File: src/rtl/hotswap_monitor_core.sv
// Hotswap monitor: per-channel ON-pin debounce, triggered V/I conversion capture,
// threshold alerts and a small byte-wide register file selected by ch_i.

package hotswap_monitor_pkg;
  // Register access request routed to one channel
  typedef struct packed {
    logic       wr;
    logic [2:0] addr;
    logic [7:0] dat;
  } reg_req_t;

  localparam logic [2:0] A_CMD = 3'd0;
  localparam logic [2:0] A_EN  = 3'd1;
  localparam logic [2:0] A_TH  = 3'd2;
  localparam logic [2:0] A_CTL = 3'd3;
  localparam logic [2:0] A_VHI = 3'd4;
  localparam logic [2:0] A_VLO = 3'd5;
  localparam logic [2:0] A_IHI = 3'd6;
  localparam logic [2:0] A_ILO = 3'd7;
endpackage

// One monitored channel: ON filter, conversion FSM, result/alert registers.
module hotswap_monitor_ch
  import hotswap_monitor_pkg::*;
#(
  parameter int FILTER_CYCLES = 3000,
  parameter int CONV_CYCLES   = 1500
) (
  input  logic        clk_i,
  input  logic        rst_n_i,
  input  logic        on_raw_i,
  input  logic [11:0] adc_v_i,
  input  logic [11:0] adc_i_i,
  input  reg_req_t    req,
  output logic [7:0]  rdata_o,
  output logic        busy_o,
  output logic        on_state_o,
  output logic        alert_any_o
);
  localparam int FW = (FILTER_CYCLES > 2) ? $clog2(FILTER_CYCLES) : 1;
  localparam int CW = (CONV_CYCLES > 2) ? $clog2(CONV_CYCLES) : 1;

  typedef enum logic { S_IDLE = 1'b0, S_CONV = 1'b1 } st_t;

  st_t            st_q, st_d;
  logic [1:0]     sync_q;
  logic           on_q;
  logic [FW-1:0]  fcnt_q;
  logic [CW-1:0]  ccnt_q;
  logic           req_v_q, req_i_q, range_q, sw_off_q;
  logic [4:0]     en_q;
  logic [7:0]     th_q;
  logic [11:0]    v_q, i_q;
  logic           av_q, ai_q, aon_q;

  logic cmd_wr, start, done, on_tgl, clr;
  logic set_v, set_i, set_on;

  // Command writes only act in IDLE; a conversion needs at least one of bit1/bit3
  assign cmd_wr = req.wr && (req.addr == A_CMD);
  assign start  = cmd_wr && (st_q == S_IDLE) && (req.dat[1] || req.dat[3]);
  assign done   = (st_q == S_CONV) && (ccnt_q == '0);
  assign clr    = req.wr && (req.addr == A_CTL) && req.dat[1];
  // Filter fires on the FILTER_CYCLES-th consecutive disagreeing cycle
  assign on_tgl = (sync_q[1] != on_q) && (fcnt_q == FW'(FILTER_CYCLES - 1));

  // Alerts compare the value being captured this edge, not the stale result
  assign set_v  = done && req_v_q && en_q[1] && (adc_v_i[11:4] > th_q);
  assign set_i  = done && req_i_q && en_q[2] && (adc_i_i[11:4] > th_q);
  assign set_on = on_tgl && en_q[0];

  // Synchroniser and persistence filter for the raw ON pin
  always_ff @(posedge clk_i or negedge rst_n_i) begin
    if (!rst_n_i) begin
      sync_q <= 2'b00;
      on_q   <= 1'b0;
      fcnt_q <= '0;
    end else begin
      sync_q <= {sync_q[0], on_raw_i};
      if (sync_q[1] == on_q) begin
        fcnt_q <= '0;
      end else if (on_tgl) begin
        on_q   <= sync_q[1];
        fcnt_q <= '0;
      end else begin
        fcnt_q <= fcnt_q + FW'(1);
      end
    end
  end

  // Conversion FSM state register
  always_ff @(posedge clk_i or negedge rst_n_i) begin
    if (!rst_n_i) st_q <= S_IDLE;
    else          st_q <= st_d;
  end

  // Conversion FSM next state
  always_comb begin
    st_d = st_q;
    case (st_q)
      S_IDLE:  if (start) st_d = S_CONV;
      S_CONV:  if (done)  st_d = S_IDLE;
      default: st_d = S_IDLE;
    endcase
  end

  // Conversion FSM outputs
  always_comb begin
    busy_o = (st_q == S_CONV);
  end

  // Conversion countdown, request latching and result capture
  always_ff @(posedge clk_i or negedge rst_n_i) begin
    if (!rst_n_i) begin
      ccnt_q  <= '0;
      req_v_q <= 1'b0;
      req_i_q <= 1'b0;
      range_q <= 1'b0;
      v_q     <= 12'h000;
      i_q     <= 12'h000;
    end else begin
      if (cmd_wr && (st_q == S_IDLE)) range_q <= req.dat[4];
      if (start) begin
        // Loaded with N-1 so capture lands N edges after the write edge
        ccnt_q  <= CW'(CONV_CYCLES - 1);
        req_v_q <= req.dat[1];
        req_i_q <= req.dat[3];
      end else if ((st_q == S_CONV) && !done) begin
        ccnt_q <= ccnt_q - CW'(1);
      end
      if (done && req_v_q) v_q <= adc_v_i;
      if (done && req_i_q) i_q <= adc_i_i;
    end
  end

  // Configuration registers
  always_ff @(posedge clk_i or negedge rst_n_i) begin
    if (!rst_n_i) begin
      en_q     <= 5'b00100;
      th_q     <= 8'hFF;
      sw_off_q <= 1'b0;
    end else if (req.wr) begin
      case (req.addr)
        A_EN:    en_q     <= req.dat[4:0];
        A_TH:    th_q     <= req.dat;
        A_CTL:   sw_off_q <= req.dat[0];
        default: ;
      endcase
    end
  end

  // Sticky alerts: a set in the same cycle as a clear wins
  always_ff @(posedge clk_i or negedge rst_n_i) begin
    if (!rst_n_i) begin
      av_q  <= 1'b0;
      ai_q  <= 1'b0;
      aon_q <= 1'b0;
    end else begin
      av_q  <= set_v  | (av_q  & ~clr);
      ai_q  <= set_i  | (ai_q  & ~clr);
      aon_q <= set_on | (aon_q & ~clr);
    end
  end

  // Read data mux for this channel
  always_comb begin
    rdata_o = 8'h00;
    case (req.addr)
      A_CMD:   rdata_o = {2'b00, on_q, (~on_q | sw_off_q), aon_q, ai_q, av_q, (st_q == S_CONV)};
      A_EN:    rdata_o = {3'b000, en_q};
      A_TH:    rdata_o = th_q;
      A_CTL:   rdata_o = {7'b0, sw_off_q};
      A_VHI:   rdata_o = v_q[11:4];
      A_VLO:   rdata_o = {v_q[3:0], 4'h0};
      A_IHI:   rdata_o = i_q[11:4];
      A_ILO:   rdata_o = {i_q[3:0], 4'h0};
      default: rdata_o = 8'h00;
    endcase
  end

  assign on_state_o  = on_q;
  assign alert_any_o = av_q | ai_q | aon_q;
endmodule

// Top: NCH channel instances, channel-selected register port, global alert.
module hotswap_monitor_core
  import hotswap_monitor_pkg::*;
#(
  parameter int NCH           = 4,
  parameter int FILTER_CYCLES = 3000,
  parameter int CONV_CYCLES   = 1500
) (
  input  logic              clk_i,
  input  logic              rst_n_i,
  input  logic [NCH-1:0]    on_i,
  input  logic [12*NCH-1:0] adc_v_i,
  input  logic [12*NCH-1:0] adc_i_i,
  input  logic [2:0]        ch_i,
  input  logic [2:0]        addr_i,
  input  logic              wr_i,
  input  logic              rd_i,
  input  logic [7:0]        dat_i,
  output logic [7:0]        dat_o,
  output logic [NCH-1:0]    busy_o,
  output logic [NCH-1:0]    on_state_o,
  output logic              alert_o
);
  logic [NCH-1:0][7:0] ch_rdata;
  logic [NCH-1:0]      ch_alert;
  logic [7:0][7:0]     rd_all;

  for (genvar k = 0; k < NCH; k++) begin : g_ch
    reg_req_t req;
    // Only the selected channel sees the write strobe; unpopulated ch_i hits none
    assign req = '{wr: wr_i && (ch_i == 3'(k)), addr: addr_i, dat: dat_i};

    hotswap_monitor_ch #(
      .FILTER_CYCLES (FILTER_CYCLES),
      .CONV_CYCLES   (CONV_CYCLES)
    ) u_ch (
      .clk_i       (clk_i),
      .rst_n_i     (rst_n_i),
      .on_raw_i    (on_i[k]),
      .adc_v_i     (adc_v_i[12*k +: 12]),
      .adc_i_i     (adc_i_i[12*k +: 12]),
      .req         (req),
      .rdata_o     (ch_rdata[k]),
      .busy_o      (busy_o[k]),
      .on_state_o  (on_state_o[k]),
      .alert_any_o (ch_alert[k])
    );
  end

  // Pad to all 8 ch_i codes so unpopulated channels read as zero
  always_comb begin
    rd_all = '0;
    for (int k = 0; k < NCH; k++) rd_all[k] = ch_rdata[k];
  end

  // Registered read port; value captured before any same-cycle write lands
  always_ff @(posedge clk_i or negedge rst_n_i) begin
    if (!rst_n_i)  dat_o <= 8'h00;
    else if (rd_i) dat_o <= rd_all[ch_i];
  end

  // Global alert, one cycle behind the sticky bits
  always_ff @(posedge clk_i or negedge rst_n_i) begin
    if (!rst_n_i) alert_o <= 1'b0;
    else          alert_o <= |ch_alert;
  end
endmodule
File: config.mk
export PLATFORM = ihp-sg13g2
export DESIGN_NAME = hotswap_monitor_core
export DESIGN_NICKNAME = d
export VERILOG_FILES = /design/src/rtl/hotswap_monitor_core.sv
export SDC_FILE = /design/constraint.sdc
export NUM_CORES = 1
export LEC_CHECK = 0
export BUFFER_PORTS_ARGS = -buffer_cell sg13g2_buf_4
export CAP_MARGIN = 5
export CORE_ASPECT_RATIO = 0.8
export CORE_MARGIN = 22
export CORE_UTILIZATION = 45
export DETAILED_ROUTE_END_ITERATION = 10
export PLACE_DENSITY = 0.68
export SYNTH_ARGS = -nofsm -noshare
export SYNTH_HDL_FRONTEND = slang
export SYNTH_SLANG_ARGS = --single-unit
File: constraint.sdc
create_clock -name clk_i -period 2 [get_ports clk_i]
set_input_delay 0.3 -clock clk_i [delete_from_list [all_inputs] [get_ports clk_i]]
set_output_delay 0.3 -clock clk_i [all_outputs]
set_load 0.005 [all_outputs]
Word-level counts from Yosys, hierarchy flattened
Cells that the tools add are included.
Operators by class
  bitwise logic cells: 52
  muxes and demuxes: 34
  add/sub/neg operators: 8
  reductions and logical operators: 96
  $lt $le $gt $ge: 9
  equal/unequal tests: 22
Operators with widths (count)
  $pmux 8 s8: 4
  $mux 12: 8
  $mux 11: 8
  $gt 8x8->1: 8
  $logic_and 1x1->1: 64
  $add 12x1->12 const B: 4
  $eq 12x12->1 const B: 4
  $logic_not 11->1: 4
  $sub 11x1->11 const B: 4
  $reduce_and 2->1: 16
  $bmux 8 s3: 1
  $or 1x1->1: 24
  $not 1->1: 16
  $and 1x1->1: 12
  $eq 3x2->1 const B: 4
  $eq 3x3->1 const B: 4
  $mux 1: 8
  $mux 8: 1
  $pmux 1 s2: 4
  $reduce_bool 2->1: 4
  $eq 3x1->1 const B: 2
  $logic_not 3->1: 2
  $eq 1x1->1: 4
  $logic_not 1->1: 4
  4 further kinds: 7
Word-level totals
  word-level logic and storage cells: 283
  input bits: 118
  register bits: 289
  output and inout bits: 17

Depth between registers and ports, before layout
Gate-level depths: netlist (run 1).
  word-level depth: 7
  depth in mapped cells: 10
  mapped depth without buffers: 7

By module
Synthesis (run 1) repeated with hierarchy kept, for this count alone.
Unflattened totals
  cell total of the unflattened synthesis: 1440
  area, all modules: 26738.7 µm²
Modules (own cells, without submodules)
  hotswap_monitor_ch: area an instance 6418.9 µm², cells an instance 349, sequential area each 3429.2 µm², instances 4
  hotswap_monitor_core: area an instance 1063.2 µm², cells an instance 44, sequential area each 440.9 µm², instances 1

Worst setup path before layout (run 1)
Ideal clock, no wire load.
  path kind: flip-flop to flip-flop
  from: reg g_ch[3].u_ch.ccnt_q[0]
  to: reg g_ch[3].u_ch.i_q[10]
  clock period less this slack: 1442 ps
  path buffers: 4
  setup time: 122 ps
  cell stages (with the launch flop): 11
  data required time: 1878 ps
  arrival: 1321 ps
  path slack: 558 ps
  cells stage by stage: dfrbpq_1 buf_8 or4_1 buf_4 nor3_2 nand2_2 nor3_2 and3_1 buf_8 buf_16 mux2_1
Between the ends
  word-level cells in the longest chain between the ends: 3
Ends and longest elaborated chain
  from (decl): line 49  | logic [CW-1:0] ccnt_q;
  from (signal assigned): line 125  | ccnt_q <= CW'(CONV_CYCLES - 1);
  from (signal assigned): line 129  | ccnt_q <= ccnt_q - CW'(1);
  $logic_not 11->1: line 62  | assign done = (st_q == S_CONV) && (ccnt_q == '0);
  $logic_and 1x1->1: line 62
  $logic_and 1x1->1: line 132  | if (done && req_i_q) i_q <= adc_i_i;
  to (signal assigned): line 132
  to (decl): line 53  | logic [11:0] v_q, i_q;
No other way between the ends.
A chain may end at the register's enable or synchronous reset.

Final worst setup path (run 1)
  from: reg g_ch[3].u_ch.ccnt_q[0]
  to: reg g_ch[3].u_ch.i_q[5]
Same word-level chain as after synthesis.

==> metrics.sh, run 1 <==
CRITICAL_PATH_PEAK_FANOUT=8
ROUTED_WIRE_LENGTH_PER_INSTANCE_UM=35.2
FINALHOLDVIOLCOUNT=0
GLOBAL_ROUTE_WIRE_LENGTH_BEFORE_REPAIR_UM=88000
CTS-ROOT-BUF='buf_8'
NUM-FILL-CELLS=3136
HP-CLASS='input pin to flip-flop'
CHIPHEIGHT_UM=262
FINALSETUPTNS_PS=0
FIN_CRIT_SH_PCT=85.3
CRIT_PATH_MAX_DELAY_CELL_TYPE='or4_1'
POWER_REPORT.INTERNAL_TOTAL_mW=11.9
VIAS=11400
SYNTH_TOP_AREA_SHARE_PCT=53.0
SWITCHING_POWER_mW=2.54
POWER.SWITCHING_FRACTION_PCT=17.5
ANTENNA_VIOLATIONS_BEFORE_REPAIR=0
SYNTH-SEQ-AREA-SHARE_PCT=53.0
STARTPOINT_TYPES='flip-flop'
CRITPATHBUFINV=1
PLACE_WS_PS=303
YOSYS-TOP-CELLS-AREA='dfrbpq_1 53%, mux2_1 9.7%, o21ai_1 4.0%'
FINAL_ESTIMATED_ROUTING_CONGESTION_IN_GLOBAL_PLACEMENT=0.535
CTS_MAX_PATH_BUFFERS=3
COMBINATIONAL_SHARE_OF_POWER_PCT=7.2
ANTENNA_VIOLATING_NETS_POST_ROUTE=0
DIE_AREA_UM2=82800
POWER_FRAC_CLOCK_PCT=34.6
NUMBER_OF_ANTENNA_DIODES=0
RSZ0062_AT_GRT='false'
TIGHTESTPINTRANSITION_PS=407
REPORT.POWER.TOTAL_mW=14.5
CORE_AREA_UM2=58600
CTS_TREE='built'
CORE.ROWCOUNT=57
FINALCLOCKSKEW_PS=10.8
REPORT.FINAL.SETUP_VIOL=0
DRT-VIAS-PER-INSTANCE=6.80
YOSYS_WARNINGS=1
PORT-BUFFER-COUNT=134
IO_PINS=135
FMAX_MHz=586
POSTCTSRESIZEDCELLS=0
TIMING_MAX_TRANSITION_VIOLATIONS_FINAL=0
GR-USAGE-ALL-LAYERS_PCT=9.23
CRITICAL_PATH.TOP_DELAY_FAMILY='simple AND/OR/NAND/NOR gates'
CRIT_ARRIVAL_PS=1900
DRIVE_GT1_SHARE_PCT=12.0
TIMING.CRITICAL_PATH.REQUIRED_PS=2190
DETAIL_ROUTE.ITER0.VIOLATIONS=743
CRITICAL_PATH_CLASS='flip-flop to flip-flop'
TRITONCTS_BUFFER_COUNT=46
FINAL_COMMON_CELL='dfrbpq_1'
NETLIST.TOP_CELL.BY_AREA='dfrbpq_1'
SYNTH-MAIN-FF-CELL='dfrbpq_1'
POWER.DENSITY_CELL_AREA_nW_PER_UM2=472
SETUP_SLACK_PS=294
SLEW_HEADROOM_PCT=83.8
CRIT_CHAIN='or4_1, nor3_2, nand2_2, nor3_2, and3_1, buf_2, mux2_1'
GRT_MAX_DEGREE=9
CRITPATHMOSTFREQUENTCELL='nor3_2'
MOST-COMMON-LAYOUT-CELLS='289 x dfrbpq_1, 145 x nor2_1, 142 x mux2_1, 134 x buf_4, 121 x buf_1'
POST_SYNTH.CELL_AREA_AVG_UM2=17.9
P_SEQ_SHARE_PCT=58.2
WORSTSKEWPAIRLATENCY_PS=310
SYNTH_AREA_UM2=26700
YS_SEQ_ELEMENTS=289
GLOBAL_ROUTE.OVERFLOW_TOTAL=0
TAPS=0
POST_CTS_HOLD_BUFFER_COUNT=0
DRCVIOLATIONCOUNT=0
VDD.IR_DROP.WORST_mV=13.7
POSTCTS_SETUP_BUFS=0
FLOORPLAN.INITIALDENSITY_PCT=45.5
FP.DIEW_UM=316
SYNTH_CELLS=1490
TOTAL_LEAKAGE_POWER_nW=1960
RUN_STATUS='finished, final reports clean'
YS_TYPES=37
CAP_VIOL_MAX_COUNT=0
CTS_NUM_SINKS=289
DP.FINAL_HPWL_UM=47000
FIRSTDRTPASSITERS=5
CRITPATHMAXSTAGEDELAY_PS=300
AREA_DELTA_SYNTH_FINAL_PCT=14.9
POSTROUTEWIRELENGTH_UM=59300
TIME_THE_WORST_PATH_NEEDS_WITH_I_O_DELAYS_AND_SETUP_PS=1710
DRV_FANOUT=0
ENDPOINT_KIND='flip-flop'
HTREE_NUM_LEVELS=3
GRT_PASS1_VIAS=11800
SYNTHESIS.NETS=1608
FINAL_NETS=1798
CLKTRANSATPATHREGS_PS=30
==> metrics by stage <==
stage / hold slack [ps] / instance area (um^2) / utilization [%] / cells
final: 75.6 / 30700 / 52.3 / 1683
after detailed placement: 186 / 28600 / 48.8 / 1632
after CTS: 45.3 / 30700 / 52.3 / 1683
after global placement: 184 / 28600 / 48.8 / 1632
after global routing: 34.2 / 30700 / 52.3 / 1683
after floorplan: 184 / 26700 / - / 1490
==> power groups by stage <==
| stage | Clock, mW | Combinational (mW) | Sequential [mW] |
|---|---|---|---|
| floorplan | 0 | 0.649 | 8.33 |
| CTS | 5.01 | 1.03 | 8.43 |
| global placement | 0 | 0.993 | 8.47 |
| finish | 5.01 | 1.04 | 8.43 |
| detailed placement | 0 | 1.02 | 8.49 |
| global route | 5.23 | 1.14 | 8.46 |
==> layer usage <==
layer	share of wire, %	GRT usage (%)	wire length, um
Metal2	48	21.1	28600
Metal3	48	16.1	28600
Metal4	3.3	0.175	1950
Metal5	0.18	0.0333	108
==> cell type report <==
type	count	area, um^2	area share (%)
Inverter	73	397	1.30
Sequential cell	289	14200	46.2
Timing Repair Buffer	263	2910	9.49
Multi-Input combinational cell	1007	11100	36.3
Clock inverter	1	5.44	0.0178
Clock buffer	50	2070	6.76
==> path summary, 6_finish.rpt <==
path | to | cells past startpoint | from | slack [ps]
worst max-delay path | g_ch[3].u_ch.i_q[5] | 7 | g_ch[3].u_ch.ccnt_q[0] | 290
worst min register to register | g_ch[2].u_ch.sync_q[1] | 0 | g_ch[2].u_ch.sync_q[0] | 190
worst min-delay path | g_ch[2].u_ch.sync_q[0] | 1 | on_i[2] | 80
max in group asynchronous | g_ch[1].u_ch.ccnt_q[4] | 4 | rst_n_i | 1050
worst max register to register | g_ch[3].u_ch.i_q[5] | 7 | g_ch[3].u_ch.ccnt_q[0] | 290
min in group asynchronous | g_ch[3].u_ch.th_q[6] | 2 | rst_n_i | 420
==> sequential cells by signal (all words and copies together) (netlist names), 4 cells and up <==
| name | flops |
|---|---|
| dat_o | 8 |
| g_ch.u_ch.ai_q | 4 |
| g_ch.u_ch.aon_q | 4 |
| g_ch.u_ch.av_q | 4 |
| g_ch.u_ch.busy_o | 4 |
| g_ch.u_ch.ccnt_q | 44 |
| g_ch.u_ch.en_q | 20 |
| g_ch.u_ch.fcnt_q | 48 |
| g_ch.u_ch.i_q | 48 |
| g_ch.u_ch.on_state_o | 4 |
| g_ch.u_ch.req_i_q | 4 |
| g_ch.u_ch.req_v_q | 4 |
| g_ch.u_ch.sw_off_q | 4 |
| g_ch.u_ch.sync_q | 8 |
| g_ch.u_ch.th_q | 32 |
| g_ch.u_ch.v_q | 48 |
==> Yosys cell counts, types with 2 or more instances <==
library cell    n
a21o_1         12
a21oi_1        59
a221oi_1       25
a22oi_1        65
and2_1         24
and4_1          2
buf_1          91
buf_2          24
buf_4           3
buf_8           2
dfrbpq_1      289
inv_1          73
mux2_1        142
mux4_1          8
nand2_1       114
nand2b_1       27
nand3_1        56
nand3b_1        7
nand4_1        11
nor2_1        145
nor2_2          2
nor2b_1        22
nor3_1         34
nor3_2          3
nor4_1         17
nor4_2          2
o21ai_1       117
or2_1          16
or3_1          12
or4_1           5
xnor2_1        46
xor2_1         30
==> logic make-up (layout without fill, tap and decap cells) <==
logic type             Yosys count  after routing  synth area share (%)
AO/OA/AOI/OAI                  278            278                  10.6
multiplexers                   150            150                  10.8
AND/OR/NAND/NOR                503            503                  16.2
flip-flops                     289            289                  53.0
XOR/XNOR                        76             76                  4.13
buffers and inverters          194            387                  5.29
Power figures use the tool's default switching activity.
==> run 2: changes to the inputs <==
- clock period: 2 -> 2.01 ns (I/O delays scaled with it)
==> run 2 against run 1 <==
Net effect: register-to-register slack better by 20 ps; power is 0.40% lower; sequential share of layout area hardly changed; combinational power hardly changed; final cell count is 0.30% lower; die area stayed put; sequential power is 0.6% lower; largest power group unchanged.
==> metrics.sh, run 2 (same netlist as run 1, synthesis figures left out) <==
CRITICAL_PATH_CLASS='flip-flop to flip-flop'
ENDPOINT_KIND='flip-flop'
RSZ0062_AT_GRT='false'
ANTENNA_VIOLATIONS_BEFORE_REPAIR=0  # unchanged
FINALHOLDVIOLCOUNT=0  # unchanged
GLOBAL_ROUTE_WIRE_LENGTH_BEFORE_REPAIR_UM=87500  # -0.56%
DETAIL_ROUTE.ITER0.VIOLATIONS=532  # -28%
CRITICAL_PATH.REG2REG.ENDPOINT='g_ch[3].u_ch.i_q[10]'
CHIPHEIGHT_UM=262  # unchanged
GRT_MAX_DEGREE=9  # unchanged
CORE_AREA_UM2=58600  # unchanged
GR-USAGE-ALL-LAYERS_PCT=9.19  # -0.047 points
PORT-BUFFER-COUNT=134  # unchanged
HP-CLASS='input pin to flip-flop'
DRT-VIAS-PER-INSTANCE=6.83  # +0.42%
TRITONCTS_BUFFER_COUNT=46  # unchanged
ROUTE.METAL3.WL_UM=28400  # -0.95%
DRIVE_GT1_SHARE_PCT=12.6  # +0.57 points
HTREE_NUM_LEVELS=3  # unchanged
CLKTRANSATPATHREGS_PS=30  # about the same
METAL4_LENGTH_UM=1800  # -7.9%
RUN_STATUS='finished, final reports clean'
FIRSTDRTPASSITERS=5  # unchanged
GLOBAL_ROUTE.OVERFLOW_TOTAL=0  # unchanged
FINALSETUPTNS_PS=0  # unchanged
MIN_TO='g_ch[1].u_ch.sync_q[0]'
DIE_AREA_UM2=82800  # unchanged
FIN_CRIT_SH_PCT=84.4  # -0.92 points
TAPS=0  # unchanged
HOLDPATHSTAGES=1  # unchanged
FP.DIEW_UM=316  # unchanged
ROUTED_WIRE_LENGTH_PER_INSTANCE_UM=35.1  # -0.50%
FINAL_ESTIMATED_ROUTING_CONGESTION_IN_GLOBAL_PLACEMENT=0.530  # -0.97%
WORSTSKEWPAIRLATENCY_PS=320  # about the same
SLEW_HEADROOM_PCT=82.3  # -1.5 points
POSTROUTEWIRELENGTH_UM=58800  # -0.79%
POSTCTSRESIZEDCELLS=0  # unchanged
TIGHTESTPINTRANSITION_PS=444  # +37.0 ps
REPORT.FINAL.SETUP_VIOL=0  # unchanged
ANTENNA_VIOLATING_NETS_POST_ROUTE=0  # unchanged
GRT_PASS1_VIAS=11800  # +0.076%
FINAL_NETS=1793  # -0.28%
FMAX_MHz=590  # +0.58%
LARGESTREGISTERS='g_ch.u_ch.fcnt_q x48, g_ch.u_ch.i_q x48, g_ch.u_ch.v_q x48'
NUMBER_OF_ANTENNA_DIODES=0  # unchanged
TIMING.CRITICAL_PATH.REQUIRED_PS=2200  # about the same
CRITICAL_PATH_PEAK_FANOUT=8  # unchanged
DP.FINAL_HPWL_UM=46900  # -0.31%
HOLD_PATH_STARTPOINT='on_i[1]'
POST_CTS_HOLD_BUFFER_COUNT=0  # unchanged
DRV_FANOUT=0  # unchanged
DRCVIOLATIONCOUNT=0  # unchanged
CAP_VIOL_MAX_COUNT=0  # unchanged
HOLD_SLACK_PS=75.7  # +0.0199 ps
TIME_THE_WORST_PATH_NEEDS_WITH_I_O_DELAYS_AND_SETUP_PS=1700  # -9.88 ps
AREA_DELTA_SYNTH_FINAL_PCT=14.8  # about the same
VIAS=11500  # +0.12%
TIMING_MAX_TRANSITION_VIOLATIONS_FINAL=0  # unchanged
RRSETUPSLACK_PS=310  # +20 ps
FLOORPLAN.INITIALDENSITY_PCT=45.5  # unchanged
POSTCTS_SETUP_BUFS=0  # unchanged
CTS_MAX_PATH_BUFFERS=3  # unchanged
RR_WORST_DEPTH=7  # unchanged
CRIT_ARRIVAL_PS=1890  # about the same
FINAL_COMMON_CELL='dfrbpq_1'
CTS_NUM_SINKS=289  # unchanged
ROUTEDLENGTHMETAL2_UM=28400  # -0.84%
CTS-ROOT-BUF='buf_8'
VDD.IR_DROP.WORST_mV=6.79  # -51%
MOST-COMMON-LAYOUT-CELLS='289 x dfrbpq_1, 145 x nor2_1, 142 x mux2_1, 134 x buf_4, 117 x o21ai_1'
IO_PINS=135  # unchanged
TOTAL_LEAKAGE_POWER_nW=1960  # -0.40%
FINALCLOCKSKEW_PS=8.98  # -1.82 ps
STARTPOINT_TYPES='flip-flop'
CTS_TREE='built'
NUM-FILL-CELLS=3168  # +1.0%
POWER.DENSITY_CELL_AREA_nW_PER_UM2=471  # -0.34%
CORE.ROWCOUNT=57  # unchanged
REGTOREGSTARTPOINT='g_ch[3].u_ch.ccnt_q[0]'
==> run 2: changes by cell type in the layout (fill, tap and decap cells not counted), sizes merged <==
cell,change
buf,-5
==> run 2: worst max-delay path by stage <==
stage                     depth (start not counted)                     end                    from  slack [ps]
after floorplan                                  10    g_ch[3].u_ch.i_q[10]  g_ch[3].u_ch.ccnt_q[0]         570
after global placement                            8  g_ch[2].u_ch.ccnt_q[5]                    wr_i         340
after detailed placement                          9                dat_o[0]               addr_i[1]         270
after CTS                                         6     g_ch[2].u_ch.v_q[4]  g_ch[2].u_ch.ccnt_q[0]         310
after global routing                              7    g_ch[3].u_ch.i_q[11]  g_ch[3].u_ch.ccnt_q[0]         190
final                                             7    g_ch[3].u_ch.i_q[10]  g_ch[3].u_ch.ccnt_q[0]         310
==> run 2: metal layers <==
metal	track usage (%)	share of wire, %	vias to the layer above
Metal4	0.211	3.1	10
Metal1	-	-	5739
Metal5	0.171	0.52	-
Metal3	16.1	48	304
Metal2	20.6	48	5404
==> run 2: power by group <==
part | switching (mW) | total (mW) | internal [mW]
combinational | 0.552 | 1.04 | 0.484
sequential | 0.266 | 8.38 | 8.12
clock | 1.72 | 5.01 | 3.28
==> run 2: worst max-delay path, cell delays in order, from the launching register on <==
cell and delay, ps:
dfrbpq_1 220, or4_1 300, nor3_2 150, nand2_2 120
nor3_2 140, and3_1 260, buf_2 190, mux2_1 180
==> run 2: layout make-up <==
cell class / count / area (um^2) / share of cell area, %
inverter: 73 / 397 / 1.30
sequential: 289 / 14200 / 46.2
clock inverter: 1 / 5.44 / 0.0178
multi-input combinational: 1007 / 11100 / 36.3
clock buffer: 50 / 2070 / 6.76
timing repair buffer: 258 / 2890 / 9.43
==> run 2: through the flow <==
stage                     util [%]  setup slack [ps]  cell area [um^2]  std cells  power [mW]
after global placement        48.7               342             28600       1627        9.42
after CTS                     52.3               310             30600       1678        14.4
after floorplan                  -               568             26700       1490        8.93
after global routing          52.3               188             30600       1678        14.8
after detailed placement      48.7               272             28600       1627        9.45
final                         52.3               314             30600       1678        14.4
==> run 3: changes to the inputs <==
- PLACE_DENSITY: 0.68 -> 0.7
- clock period: 2.01 -> 1.5 ns (I/O delays scaled with it)
==> run 3 against run 2 <==
Net effect: routed wire length rose by 2.6%; first-iteration DRC count is 46% higher; die area stayed put; non-clock buffer count rose by 59.
==> metrics.sh, run 3 (same netlist as run 1, synthesis figures left out) <==
RUN_STATUS='finished, final reports clean'
ENDPOINT_KIND='flip-flop'
PLACED_INSTANCES=1681  # +3.3%
TOTAL_LEAKAGE_POWER_nW=1930  # -1.5%
VDD.IR_DROP.WORST_mV=14.1  # +110%
FINAL_NETS=1852  # +3.3%
CRITICAL_PATH_PEAK_FANOUT=5  # -3
FINALHOLDVIOLCOUNT=0  # unchanged
CORE_AREA_UM2=58600  # unchanged
TRITONCTS_BUFFER_COUNT=46  # unchanged
MOST-COMMON-LAYOUT-CELLS='289 x dfrbpq_1, 145 x nor2_1, 143 x buf_1, 142 x mux2_1, 139 x buf_4'
CTS-ROOT-BUF='buf_8'
FP.DIEW_UM=316  # unchanged
CRIT_PATH_MAX_DELAY_CELL_TYPE='and4_1'
FIRSTDRTPASSITERS=4  # -1
LARGESTREGISTERS='g_ch.u_ch.fcnt_q x48, g_ch.u_ch.i_q x48, g_ch.u_ch.v_q x48'
POSTPLACECELLAREA_UM2=29100  # +1.9%
FINAL_ESTIMATED_ROUTING_CONGESTION_IN_GLOBAL_PLACEMENT=0.548  # +3.5%
FINALSETUPTNS_PS=0  # unchanged
INSTANCES_NO_FILL=1737  # +3.5%
ROUTED_WIRE_LENGTH_PER_INSTANCE_UM=34.7  # -0.93%
CTS_TREE='built'
ROUTE.METAL3.WL_UM=29400  # +3.5%
REPORT.FINAL.SETUP_VIOL=0  # unchanged
AREA_DELTA_SYNTH_FINAL_PCT=17.2
DETAIL_ROUTE.ITER0.VIOLATIONS=778  # +46%
POSTROUTEWIRELENGTH_UM=60300  # +2.6%
DRCVIOLATIONCOUNT=0  # unchanged
FMAX_MHz=709  # +20%
CRIT_CHAIN='or4_1, nor3_2, buf_1, and4_1, buf_1, mux2_1'
ANTENNA_VIOLATIONS_BEFORE_REPAIR=0  # unchanged
SLEW_HEADROOM_PCT=85.7  # +3.4 points
DP.FINAL_HPWL_UM=48200  # +2.9%
CRIT_ARRIVAL_PS=1610  # -280 ps
VIAS=11700  # +1.8%
FINAL_INSTANCE_AREA_UM2=31300  # +2.1%
GLOBAL_ROUTE_WIRE_LENGTH_BEFORE_REPAIR_UM=90100  # +3.0%
GRT_PASS1_VIAS=12300  # +4.2%
TIMING.CRITICAL_PATH.REQUIRED_PS=1700  # -500 ps
POWER.DENSITY_CELL_AREA_nW_PER_UM2=618  # +31%
CLKTRANSATPATHREGS_PS=30  # about the same
HP-CLASS='input pin to flip-flop'
DRIVE_GT1_SHARE_PCT=13.4  # +0.78 points
STARTPOINT_TYPES='flip-flop'
HTREE_NUM_LEVELS=3  # unchanged
RSZ0062_AT_GRT='false'
FLOORPLAN.INITIALDENSITY_PCT=45.5  # unchanged
IO_PINS=135  # unchanged
NUMBER_OF_ANTENNA_DIODES=0  # unchanged
GR-USAGE-ALL-LAYERS_PCT=9.42  # +0.23 points
TIME_THE_WORST_PATH_NEEDS_WITH_I_O_DELAYS_AND_SETUP_PS=1410  # -286 ps
METAL4_LENGTH_UM=2330  # +29%
DIE_AREA_UM2=82800  # unchanged
PORT-BUFFER-COUNT=134  # unchanged
CRITPATHMOSTFREQUENTCELL='buf_1'
SETUP_SLACK_PS=89.8  # -224 ps
TAPS=0  # unchanged
TIMING_MAX_TRANSITION_VIOLATIONS_FINAL=0  # unchanged
CRITPATHMAXSTAGEDELAY_PS=300  # about the same
WORSTSKEWPAIRLATENCY_PS=320  # about the same
PLACE_WS_PS=25.6  # -247 ps
CTS_MAX_PATH_BUFFERS=3  # unchanged
FIN_CRIT_SH_PCT=94.0  # +9.6 points
ROUTEDLENGTHMETAL2_UM=28600  # +0.67%
DRT-VIAS-PER-INSTANCE=6.71  # -1.7%
TIGHTESTPINTRANSITION_PS=359  # -84.9 ps
DRV_FANOUT=0  # unchanged
CTS_NUM_SINKS=289  # unchanged
GLOBAL_ROUTE.OVERFLOW_TOTAL=0  # unchanged
CRITICAL_PATH_CLASS='flip-flop to flip-flop'
GRT_MAX_DEGREE=9  # unchanged
ANTENNA_VIOLATING_NETS_POST_ROUTE=0  # unchanged
CORE.ROWCOUNT=57  # unchanged
CHIPHEIGHT_UM=262  # unchanged
CAP_VIOL_MAX_COUNT=0  # unchanged
NUM-FILL-CELLS=3140  # -0.88%
FINALCLOCKSKEW_PS=10.1  # +1.16 ps
FINAL_COMMON_CELL='dfrbpq_1'
## run 3: repair_timing
| action | CTS | global route |
|---|---|---|
| resized for setup | 0 | 6 |
| setup buffers | 0 | 1 |
| setup endpoints to repair | 0 | 30 |
| hold buffers | 4 | 0 |
| hold endpoints to repair | 4 | 0 |
## run 3: worst max-delay path: cells and delay by family, from the launching register on
family                 cells  cell delay, ps
buffers and inverters      2             280
flip-flops                 1             200
AND/OR/NAND/NOR            3             630
multiplexers               1             180
## run 3: worst paths after layout
| check | slack (ps) | to | depth (start not counted) | start |
|---|---|---|---|---|
| worst max-delay path | 90 | g_ch[3].u_ch.v_q[3] | 6 | g_ch[3].u_ch.ccnt_q[1] |
| worst min-delay path | 100 | g_ch[3].u_ch.i_q[1] | 2 | adc_i_i[37] |
| worst max register to register | 90 | g_ch[3].u_ch.v_q[3] | 6 | g_ch[3].u_ch.ccnt_q[1] |
| worst min register to register | 190 | g_ch[3].u_ch.sync_q[1] | 0 | g_ch[3].u_ch.sync_q[0] |
| max in group asynchronous | 790 | g_ch[1].u_ch.i_q[6] | 4 | rst_n_i |
| min in group asynchronous | 140 | g_ch[3].u_ch.ccnt_q[9] | 1 | rst_n_i |
## run 3: routing by layer
layer | GRT usage [%] | share of wire (%)
Metal3 | 16.7 | 49
Metal4 | 0.401 | 3.9
Metal2 | 21.0 | 47
Metal5 | 0 | 0.15
## run 3: report_power, final
part           internal, mW  total (mW)  switching, mW
clock                  4.40        6.69           2.29
combinational         0.675        1.43          0.752
sequential             10.9        11.2          0.349
## run 3: final cells by class
| cell class | instances | area [um^2] | area share (%) |
|---|---|---|---|
| clock buffer | 50 | 2070 | 6.62 |
| clock inverter | 1 | 5.44 | 0.0174 |
| inverter | 73 | 397 | 1.27 |
| multi-input combinational | 1007 | 11100 | 35.6 |
| sequential | 289 | 14200 | 45.3 |
| timing repair buffer | 317 | 3520 | 11.2 |
## run 3: metrics by stage
stage,hold WS [ps],power (mW),util (%)
2_1_floorplan,184,12.0,-
3_3_place_gp,185,12.6,49.6
3_5_place_dp,184,12.7,49.6
4_1_cts,69.7,19.4,53.3
5_1_grt,61.6,19.8,53.4
6_report,100,19.3,53.4
